[config.mk]
export PLATFORM = asap7
export DESIGN_NAME = reorder_buffer
export DESIGN_NICKNAME = d
export VERILOG_FILES = /design/src/rtl/reorder_buffer.sv
export SDC_FILE = /design/constraint.sdc
export NUM_CORES = 1
export LEC_CHECK = 0
export BUFFER_PORTS_ARGS = -buffer_cell BUFx4_ASAP7_75t_R
export CAP_MARGIN = 20
export CORE_ASPECT_RATIO = 1.75
export CORE_MARGIN = 1.5
export CORE_UTILIZATION = 30
export CORNER = TC
export DETAILED_ROUTE_END_ITERATION = 10
export PLACE_DENSITY = 0.58
export SETUP_SLACK_MARGIN = 2.0
export SLEW_MARGIN = 10
export SYNTH_ARGS = -nofsm -noshare
export SYNTH_HDL_FRONTEND = slang
export SYNTH_SLANG_ARGS = --single-unit
export TNS_END_PERCENT = 5
[constraint.sdc]
# times in ps, capacitances in fF
create_clock -name clk -period 566 [get_ports clk]
set_clock_uncertainty 10 [all_clocks]
set_input_delay 56.6 -clock clk [delete_from_list [all_inputs] [get_ports clk]]
set_output_delay 56.6 -clock clk [all_outputs]
set_load 2 [all_outputs]
[src/rtl/reorder_buffer.sv]
// In-order retirement buffer that sits after rename. Entries are allocated at the tail.
// Execute marks them done, and the oldest done entry retires, one per cycle.
module reorder_buffer #(
  parameter int DEPTH  = 16,
  parameter int IDX_W  = 4,
  parameter int PREG_W = 6,
  parameter int AREG_W = 5
) (
  input  logic              clk,
  input  logic              rst,
  input  logic              flush,
  input  logic              alloc_valid,
  input  logic              alloc_has_dest,
  input  logic [AREG_W-1:0] alloc_dr,
  input  logic [PREG_W-1:0] alloc_dr_p,
  input  logic [PREG_W-1:0] alloc_old_dr,
  output logic              alloc_ready,
  output logic [IDX_W-1:0]  alloc_rob_num,
  input  logic              cmpl_valid,
  input  logic [IDX_W-1:0]  cmpl_rob_num,
  output logic              retire_valid,
  output logic [IDX_W-1:0]  retire_rob_num,
  output logic [AREG_W-1:0] retire_dr,
  output logic [PREG_W-1:0] retire_dr_p,
  output logic [63:0]       retire_free_vec,
  output logic [IDX_W:0]    count
);

  typedef struct packed {
    logic              has_dest;
    logic [AREG_W-1:0] dr;
    logic [PREG_W-1:0] dr_p;
    logic [PREG_W-1:0] old_dr;
  } rob_entry_t;

  rob_entry_t       ent [DEPTH];
  logic [DEPTH-1:0] ent_valid, ent_done;
  logic [IDX_W:0]   head, tail;
  logic [IDX_W-1:0] head_idx, tail_idx;
  logic             alloc_fire, retire_fire;
  rob_entry_t       head_ent;

  assign head_idx      = head[IDX_W-1:0];
  assign tail_idx      = tail[IDX_W-1:0];
  assign head_ent      = ent[head_idx];
  assign alloc_ready   = (count != (IDX_W+1)'(DEPTH));
  assign alloc_rob_num = tail_idx;
  assign alloc_fire    = alloc_valid && alloc_ready;
  // Retire looks only at registered done, so a completion lands one cycle before it can retire.
  assign retire_fire   = ent_valid[head_idx] && ent_done[head_idx];

  // Payload needs no reset; it is only observed behind ent_valid.
  always_ff @(posedge clk) begin
    if (alloc_fire)
      ent[tail_idx] <= '{has_dest: alloc_has_dest, dr: alloc_dr,
                         dr_p: alloc_dr_p, old_dr: alloc_old_dr};
  end

  always_ff @(posedge clk) begin
    if (rst || flush) begin
      ent_valid       <= '0;
      ent_done        <= '0;
      head            <= '0;
      tail            <= '0;
      count           <= '0;
      retire_valid    <= 1'b0;
      retire_rob_num  <= '0;
      retire_dr       <= '0;
      retire_dr_p     <= '0;
      retire_free_vec <= '0;
    end else begin
      if (cmpl_valid && ent_valid[cmpl_rob_num])
        ent_done[cmpl_rob_num] <= 1'b1;

      if (retire_fire) begin
        ent_valid[head_idx] <= 1'b0;
        head                <= head + 1'b1;
        retire_valid        <= 1'b1;
        retire_rob_num      <= head_idx;
        retire_dr           <= head_ent.dr;
        retire_dr_p         <= head_ent.dr_p;
        // p0 doubles as "no previous mapping" and must never return to the free pool.
        retire_free_vec     <= (head_ent.has_dest && head_ent.old_dr != '0)
                               ? (64'd1 << head_ent.old_dr) : 64'd0;
      end else begin
        retire_valid    <= 1'b0;
        retire_free_vec <= '0;
      end

      // Alloc is placed after cmpl, so a stale completion cannot mark a fresh entry done.
      if (alloc_fire) begin
        ent_valid[tail_idx] <= 1'b1;
        ent_done[tail_idx]  <= 1'b0;
        tail                <= tail + 1'b1;
      end

      case ({alloc_fire, retire_fire})
        2'b10:   count <= count + 1'b1;
        2'b01:   count <= count - 1'b1;
        default: count <= count;
      endcase
    end
  end

endmodule

==> results of run 1 <==
registers in the layout, summed over array words and instances, names as in the netlist, named ones only:
| register | flops |
|---|---|
| count | 5 |
| ent | 288 |
| ent_done | 16 |
| ent_valid | 16 |
| head | 4 |
| retire_dr | 5 |
| retire_dr_p | 6 |
| retire_free_vec | 64 |
| retire_rob_num | 4 |
| retire_valid | 1 |
| tail | 4 |
Yosys cell counts, drive strengths merged:
cell type  instances  share of area
OA33               2         0.0011
AOI21              2        0.00086
TIELO              1        0.00016
OR3               97          0.031
AOI211            15         0.0096
AND4              43          0.017
AND5               6         0.0026
OAI21              2        0.00086
AND3              68          0.023
FA                 2         0.0015
AO21             300          0.096
NOR2             278          0.089
OR5                9         0.0039
OA21               4         0.0015
AND2              49          0.016
NAND2            174          0.056
NAND3             10         0.0059
OR2                6         0.0019
AOI22              2         0.0011
OR4               25         0.0094
OA211            195          0.083
DFFHQN           417           0.45
XNOR2              3         0.0018
BUF              176          0.055
INV              279          0.045
cell type report:
cell class,count,area (µm²),share of cell area
Clock inverter,4,0.3208,0.001099
Timing Repair Buffer,181,17.44,0.05972
Multi-Input combinational cell,1292,123.8,0.4238
Clock buffer,31,7.961,0.02726
Tie cell,1,0.04374,0.0001498
Tap cell,294,8.573,0.02936
Inverter,279,12.23,0.04190
Sequential cell,417,121.7,0.4167
where the power goes:
part,leakage (µW),switching (µW),total (µW),internal (µW)
clock,0.0126,295,591,296
combinational,0.174,74.7,156,81.1
sequential,0.0912,29.4,954,924
total,0.278,399,1700,1300
per-layer routing:
metal | vias to the layer above | part of all wire
M1 | 7195 | -
M2 | 9914 | 0.40
M3 | 774 | 0.52
M4 | 78 | 0.065
M5 | 0 | 0.017
M6 | 0 | 0
M7 | - | 0
cells in the final DEF (no fill, tap or decap), drive strengths merged, types with 15 or more instances in the layout:
master	count
OA211	195
AND3	68
INV	283
BUF	212
AND2	49
AO21	300
AND4	43
OR4	25
NOR2	278
AOI211	15
NAND2	174
DFFHQN	417
OR3	97
worst min path at each step:
stage / to / slack (ps) / cells past startpoint
global placement: ent_done[7]$_SDFF_PP0_ / 50 / 1
finish: ent[0][9]$_DFFE_PP_ / 11 / 3
detailed placement: ent_done[15]$_SDFF_PP0_ / 50 / 1
global route: ent[0][7]$_DFFE_PP_ / 8 / 3
CTS: ent[15][1]$_DFFE_PP_ / 7 / 3
floorplan: ent_done[2]$_SDFF_PP0_ / 47 / 1
tightest hold or removal path, stage by stage:
cell and delay, ps:
BUFx2 15, BUFx4 33, AO21x1 26
kinds of logic (layout without fill, tap and decap cells):
kind of cell / after synthesis / in the layout
and+or+nand+nor: 765 / 765
xor gates and xnor gates: 3 / 3
other: 1 / 1
adders and majority gates: 2 / 2
buffers and inverters: 455 / 495
AOI/OAI and AO/OA: 522 / 522
DFF: 417 / 417
metrics by stage:
stage / total power [µW] / util / area [µm²] / setup slack, ps
4_1_cts: 1713 / 0.3236 / 292.0 / 63.06
3_5_place_dp: 1139 / 0.3123 / 281.8 / 78.33
5_1_grt: 1740 / 0.3236 / 292.0 / 39.24
2_1_floorplan: 1117 / - / 272.6 / 108.7
6_report: 1701 / 0.3236 / 292.0 / 53.18
3_3_place_gp: 1138 / 0.3123 / 281.8 / 84.35
==> results.toml, run 1 <==
[clocking]
hold_buffers = 26
clk_pin_slew_worst_paths_ps = 23
clk_path_buf_depth = 3
post_cts_resize_count = 0
cts_setup_buffers = 0
cts_buffers = 20
cts_root_buf = "BUFx8"
tritoncts = "built"
clock_latency_ps = 94
htree_levels = 1
clock_sinks = 417

[timing]
setup_viol = 0
tns_ps = 0
rsz0062_at_grt = "no"
slew_viol_final = 0
final.min_clock_period_ps = 512.8
holdWs_ps = 11.38
max_freq_mhz = 1950
tightest_slew_ps = 244.8
slew_headroom = 0.2349
timing.final.crit_share = 0.9060
hold_violations = 0

[setup_path]
setup.worst_path.end = "count[3]$_SDFFE_PP0P_"
critical_path.cell_chain = "BUFx6f, NAND2x1, OA211x2, OA33x2, NAND3x1, OR3x1, INVx1, FAx1, INVx1, FAx1, INVx1, OR4x1, AO21x1, OAI21x1, BUFx2"
cp.arrival_ps = 583
end_kind = "flop"
crit_path_frequent_cell = "INVx1"
crit_family = "buffers and inverters"
reg2reg_slack_ps = 53
path_depth = 15
r2r-start = "head[1]$_SDFFE_PP0P_"
r2r_cells = 15
cp_max_fo = 43
cp_slowest_cell = "DFFHQNx1"
startpoint = "head[1]$_SDFFE_PP0P_"
worstSetupPathType = "reg2reg"
required_ps = 636
critPathMaxStageDelay_ps = 55
startpoint_type = "flop"
timing.rr.end = "count[3]$_SDFFE_PP0P_"
critPathBufInv = 5

[pwr]
leakagePower_uw = 0.2780
peakVddDrop_mv = 3.378
powerDensity_mw_per_mm2 = 5826

[place]
numPortBuffers = 116
dpl.hpwl_mm = 4.039
gp_congestion = 0.5501
placedCellCount = 2438

[drt]
wl_m3_mm = 3.201
wl_m4_um = 398
postRouteAntennaNets = 0
num_vias = 17960
drt_first_pass_iters = 5
finalWirelength_mm = 6.162
initialDrtViolationCount = 275
via_per_inst = 7.187
wl_per_cell_um = 2.466
drc = 0
drt-m2-wl_mm = 2.457

[global_routing]
grt-busiest-layer = "M2"
grtUsagem2 = 0.1463
grt_pass1_wl_mm = 9.262
grtUsageTotal = 0.06499
grt_max_degree = 84
grt_pass1_vias = 16370
grt_overflow_total = 0
m4_usage = 0.009978
globalRoutem3Util = 0.1449

[yosys]
postSynthAreaPerCell_um2 = 0.1259
yosysSeqAreaShare = 0.4461
synthCells = 2165
synth_compound_area_frac = 0.1947
yosys.area_share.adder = 0.001498
syn_nets = 2194
yosys_warnings = 1
ys_types = 35
synth_xor_area_frac = 0.001765
synth_comb_area_leader = "simple AND/OR/NAND/NOR gates"
syn_area_um2 = 272.6
yosys.area_share.simple = 0.2561
synth-seq-cells = 417

[floorplan]
core_um2 = 902.3
fp.dieH_um = 42.87
chipWidth_um = 25.79
ioPinCount = 117
num_rows = 147
dieArea_mm2 = 0.001106
initial_utilization = 0.3021

[finish]
syn_to_final_growth_pct = 7.120
finalNonFillerCells = 2499
antennaDiodeCount = 0
nFillCells = 3965
final_layout_size_suffix_gt1_frac = 0.2263
final_nets = 2221

[run]
cap_violations = 0

[min_path]
hold_class = "in2reg"
hp-start = "alloc_dr_p[3]"

[outcome]
status = "finished clean"
Note: power is estimated with default switching activity, not from simulation.
==> inputs of run 2 (changes only) <==
- CORE_MARGIN: 1.5 -> 2.5
- PLACE_DENSITY: 0.58 -> default
==> run 2 against run 1 <==
Worst hold slack about the same. Sequential cell count stayed put. Final cell count shrank 0.20%. Sequential power is essentially flat. Highest routed layer unchanged. Largest cell class unchanged. Die area grew 13%. Sequential share of layout area down 0.18 points.
==> results.toml, run 2 (synthesis results as in run 1) <==
[clocking]
tritoncts = "built"
cts_buffers = 20
clock_latency_ps = 95
clk_pin_slew_worst_paths_ps = 21
post_cts_resize_count = 0
hold_buffers = 26
cts_root_buf = "BUFx8"
htree_levels = 1
cts_setup_buffers = 0
clk_path_buf_depth = 3
clock_sinks = 417

[timing]
hold_violations = 0
tns_ps = 0
rsz0062_at_grt = "no"
slew_viol_final = 0
tightest_slew_ps = 221.7
final.min_clock_period_ps = 547.1
slew_headroom = 0.3073
timing.final.crit_share = 0.9666
max_freq_mhz = 1828
holdWs_ps = 11.37
setup_viol = 0

[floorplan]
num_rows = 146
dieArea_mm2 = 0.001247
initial_utilization = 0.3042
ioPinCount = 117
chipWidth_um = 27.79
core_um2 = 896.2
fp.dieH_um = 44.87

[setup_path]
crit_path_frequent_cell = "BUFx24"
crit_family = "buffers and inverters"
cp_max_fo = 150
cp_slowest_cell = "DFFHQNx3"
r2r_cells = 8
worstSetupPathType = "reg2reg"
critPathBufInv = 3
critical_path.cell_chain = "BUFx24, BUFx24, BUFx24, OA211x2, OR3x1, AND3x1, OR3x1, OA211x2"
end_kind = "flop"
critPathMaxStageDelay_ps = 76
startpoint_type = "flop"
required_ps = 639
cp.arrival_ps = 620
path_depth = 8

[global_routing]
grt_overflow_total = 0
grtUsageTotal = 0.05854
grt-busiest-layer = "M3"
grt_max_degree = 247
grt_pass1_wl_mm = 9.280
m4_usage = 0.01243
grt_pass1_vias = 16210
grtUsagem2 = 0.1283
globalRoutem3Util = 0.1288

[finish]
largest_reg_flops = 288
layout_commonest_cell = "DFFHQNx1"
syn_to_final_growth_pct = 7.596
final_layout_size_suffix_gt1_frac = 0.2248
layout_common_cells = "DFFHQNx1 (415), AO21x1 (300), INVx1 (278), NOR2x1 (278), OA211x2 (195)"
antennaDiodeCount = 0
finalNonFillerCells = 2494
regMostFlops = "ent"
final_nets = 2218
reg_top3 = "ent x288, retire_free_vec x64"

[outcome]
status = "finished clean"

[pwr]
leakagePower_uw = 0.2816
powerDensity_mw_per_mm2 = 5813
peakVddDrop_mv = 3.142

[min_path]
hold_class = "in2reg"
hold_path_depth = 3

[drt]
drt_first_pass_iters = 4
num_vias = 17990
wl_per_cell_um = 2.518
initialDrtViolationCount = 389
finalWirelength_mm = 6.279
drc = 0
postRouteAntennaNets = 0
via_per_inst = 7.212

[run]
cap_violations = 0

[place]
placedCellCount = 2431
gp_congestion = 0.5648
dpl.hpwl_mm = 4.108
numPortBuffers = 116
[run 2: cell count changes in the layout (fill, tap and decap cells not counted), sizes merged]
| cell | delta |
|---|---|
| INV | +3 |
| BUF | -8 |
| CKINVDC | +2 |
[run 2: metal layers]
metal / wire length (µm) / share of wire
M2: 2458 / 0.39
M7: 0 / 0
M3: 3201 / 0.51
M5: 131 / 0.021
M4: 487 / 0.078
M6: 0 / 0
[run 2: worst paths after layout]
path                                        startpoint                        end  slack, ps
worst max-delay path                              flop  retire_dr[3]$_SDFFE_PP0P_         19
worst max register to register                    flop  retire_dr[3]$_SDFFE_PP0P_         19
worst min register to register  ent_done[2]$_SDFF_PP0_     ent_done[2]$_SDFF_PP0_         50
worst min-delay path                   alloc_old_dr[1]        ent[5][1]$_DFFE_PP_         11
[run 2: worst reg2reg max path, stage delays in order, from the launching register on]
cell	delay, ps
DFFHQNx3	76
BUFx24	33
BUFx24	34
BUFx24	121
OA211x2	144
OR3x1	32
AND3x1	18
OR3x1	31
OA211x2	39
[run 2: cell type report]
class / instances / area (µm²)
inverter: 279 / 12.22
tie: 1 / 0.04374
fill: 4035 / 602.9
clock inverter: 9 / 1.239
clock buffer: 26 / 7.567
sequential: 417 / 121.7
timing repair buffer: 178 / 18.28
multi-input combinational: 1292 / 123.8
tap: 292 / 8.515
[run 2: where the power goes]
group	internal, µW	total [µW]	switching [µW]
logic	81.1	155	73.8
registers	924	954	29.5
clock network	293	596	303
[run 2: stage by stage]
step	utilization	total power, µW	setup slack [ps]	cell area [µm²]
6_report	0.3273	1705	18.88	293.3
5_1_grt	0.3273	1742	16.14	293.3
4_1_cts	0.3263	1714	70.50	292.4
3_5_place_dp	0.3143	1138	88.15	281.7
3_3_place_gp	0.3143	1136	84.71	281.7
2_1_floorplan	-	1117	108.7	272.6
==> inputs of run 3 (changes only) <==
- CTS_BUF_LIST: default -> BUFx16f_ASAP7_75t_R
==> run 3 against run 2 <==
Count of clock-buffer cells in the layout decreased by 3. Critical endpoint unchanged. Sequential cell count unchanged. Critical path depth unchanged. Core utilization decreased by 0.19 points. Register-to-register slack got worse by 15 ps. Sequential power about the same. Die area unchanged. Largest cell class unchanged.
==> results.toml, run 3 (synthesis results as in run 1) <==
[outcome]
status = "finished clean"

[drt]
wl_per_cell_um = 2.546
finalWirelength_mm = 6.290
initialDrtViolationCount = 400
drc = 0
via_per_inst = 7.283
num_vias = 18000
postRouteAntennaNets = 0
drt_first_pass_iters = 4

[floorplan]
num_rows = 146
chipWidth_um = 27.79
fp.dieH_um = 44.87
initial_utilization = 0.3042
ioPinCount = 117
core_um2 = 896.2
dieArea_mm2 = 0.001247

[timing]
setup_ws_ps = 3.524
hold_violations = 0
timing.final.crit_share = 0.9938
slew_viol_final = 0
setup_viol = 0
tns_ps = 0
max_freq_mhz = 1778
final.min_clock_period_ps = 562.5
slew_headroom = 0.2205
rsz0062_at_grt = "no"
tightest_slew_ps = 249.4

[finish]
regArea_um2 = 121.7
multi_input_area_um2 = 123.8
layout_common_cells = "DFFHQNx1 (415), AO21x1 (300), INVx1 (279), NOR2x1 (278), OA211x2 (195)"
antennaDiodeCount = 0
syn_to_final_growth_pct = 6.970
final_layout_size_suffix_gt1_frac = 0.2162
final_nets = 2195
layout_commonest_cell = "DFFHQNx1"
reg_top3 = "ent x288, retire_free_vec x64"
largest_reg_flops = 288
nFillCells = 4017
regMostFlops = "ent"

[pwr]
powerDensity_mw_per_mm2 = 5843
leakagePower_uw = 0.2800
peakVddDrop_mv = 2.903

[run]
cap_violations = 0

[place]
gp_congestion = 0.5648
dp_slack_ps = 88.15
dpl.hpwl_mm = 4.108
numPortBuffers = 116

[setup_path]
critical_path.cell_chain = "BUFx24, BUFx24, BUFx24, OA211x2, OR3x1, AND3x1, OR3x1, OA211x2"
cp.arrival_ps = 620
startpoint_type = "flop"
critPathMaxStageDelay_ps = 79
r2r_cells = 8
cp_slowest_cell = "OA211x2"
timing.rr.end = "retire_dr[3]$_SDFFE_PP0P_"
end_kind = "flop"
required_ps = 624
worstSetupPathType = "reg2reg"
crit_path_frequent_cell = "BUFx24"
reg2reg_slack_ps = 4
cp_max_fo = 150

[global_routing]
grt_pass1_wl_mm = 9.269
grt_max_degree = 247
grt_pass1_vias = 16180
grtUsageTotal = 0.05868
grt_overflow_total = 0

[clocking]
tritoncts = "built"
post_cts_resize_count = 0
clock_latency_ps = 79
htree_levels = 1
clk_pin_slew_worst_paths_ps = 20
cts_root_buf = "BUFx16f"
clk_path_buf_depth = 3
cts_buffers = 20
clock_sinks = 417

[min_path]
hold_class = "in2reg"
hold_path_depth = 2
hp-start = "alloc_old_dr[5]"
min_to = "ent[15][5]$_DFFE_PP_"
[run 3: layout make-up]
| class | instances | share of cell area |
|---|---|---|
| clock buffers | 23 | 0.02530 |
| well taps | 292 | 0.02920 |
| multi-input cells | 1292 | 0.4244 |
| flip-flops and latches | 417 | 0.4172 |
| clock inverters | 12 | 0.004800 |
| tie cells | 1 | 0.0001500 |
| repair buffers | 155 | 0.05696 |
| inverters | 279 | 0.04190 |
[run 3: through the flow]
stage | util | cells | power (µW) | cell area, µm² | hold WS, ps
global route | 0.3254 | 2471 | 1740 | 291.6 | 7.585
finish | 0.3254 | 2471 | 1704 | 291.6 | 10.64
floorplan | - | 2165 | 1117 | 272.6 | 46.82
CTS | 0.3244 | 2469 | 1713 | 290.7 | 0.7894
global placement | 0.3143 | 2431 | 1136 | 281.7 | 50.60
detailed placement | 0.3143 | 2431 | 1138 | 281.7 | 49.65
[run 3: worst max-delay path by stage]
stage | from | to | slack (ps) | cells after the start
after CTS | head[1]$_SDFFE_PP0P_ | count[3]$_SDFFE_PP0P_ | 89 | 14
final | flop | retire_dr[3]$_SDFFE_PP0P_ | 4 | 8
after global routing | flop | retire_dr_p[2]$_SDFFE_PP0P_ | 10 | 8
after floorplan | head[1]$_SDFFE_PP0P_ | count[3]$_SDFFE_PP0P_ | 109 | 15
after global placement | head[1]$_SDFFE_PP0P_ | count[3]$_SDFFE_PP0P_ | 85 | 14
after detailed placement | head[1]$_SDFFE_PP0P_ | count[3]$_SDFFE_PP0P_ | 88 | 14
[run 3: power by group]
group	internal, µW	switching [µW]
Combinational	79.2	72.8
Clock	291	306
Sequential	925	29.5
[run 3: timing repair]
item / CTS / global route
hold buffers: 3 / 0
setup buffers: 0 / 0
endpoints found under the hold margin: 2 / 0
[run 3: critical path: cells and delay by family (launching register included)]
| kind | cells | cell delay (ps) |
|---|---|---|
| flops | 1 | 76 |
| simple gates | 3 | 80 |
| buf+inv | 3 | 137 |
| compound gates | 2 | 118 |
[run 3: per-layer routing]
metal | GRT usage | up-vias | wire length, µm
M1 | - | 7143 | -
M2 | 0.1265 | 9880 | 2440
M3 | 0.1286 | 871 | 3192
M4 | 0.01438 | 103 | 505
M5 | 0.01231 | 0 | 151
M6 | 0 | 0 | 0
M7 | 0 | - | 0
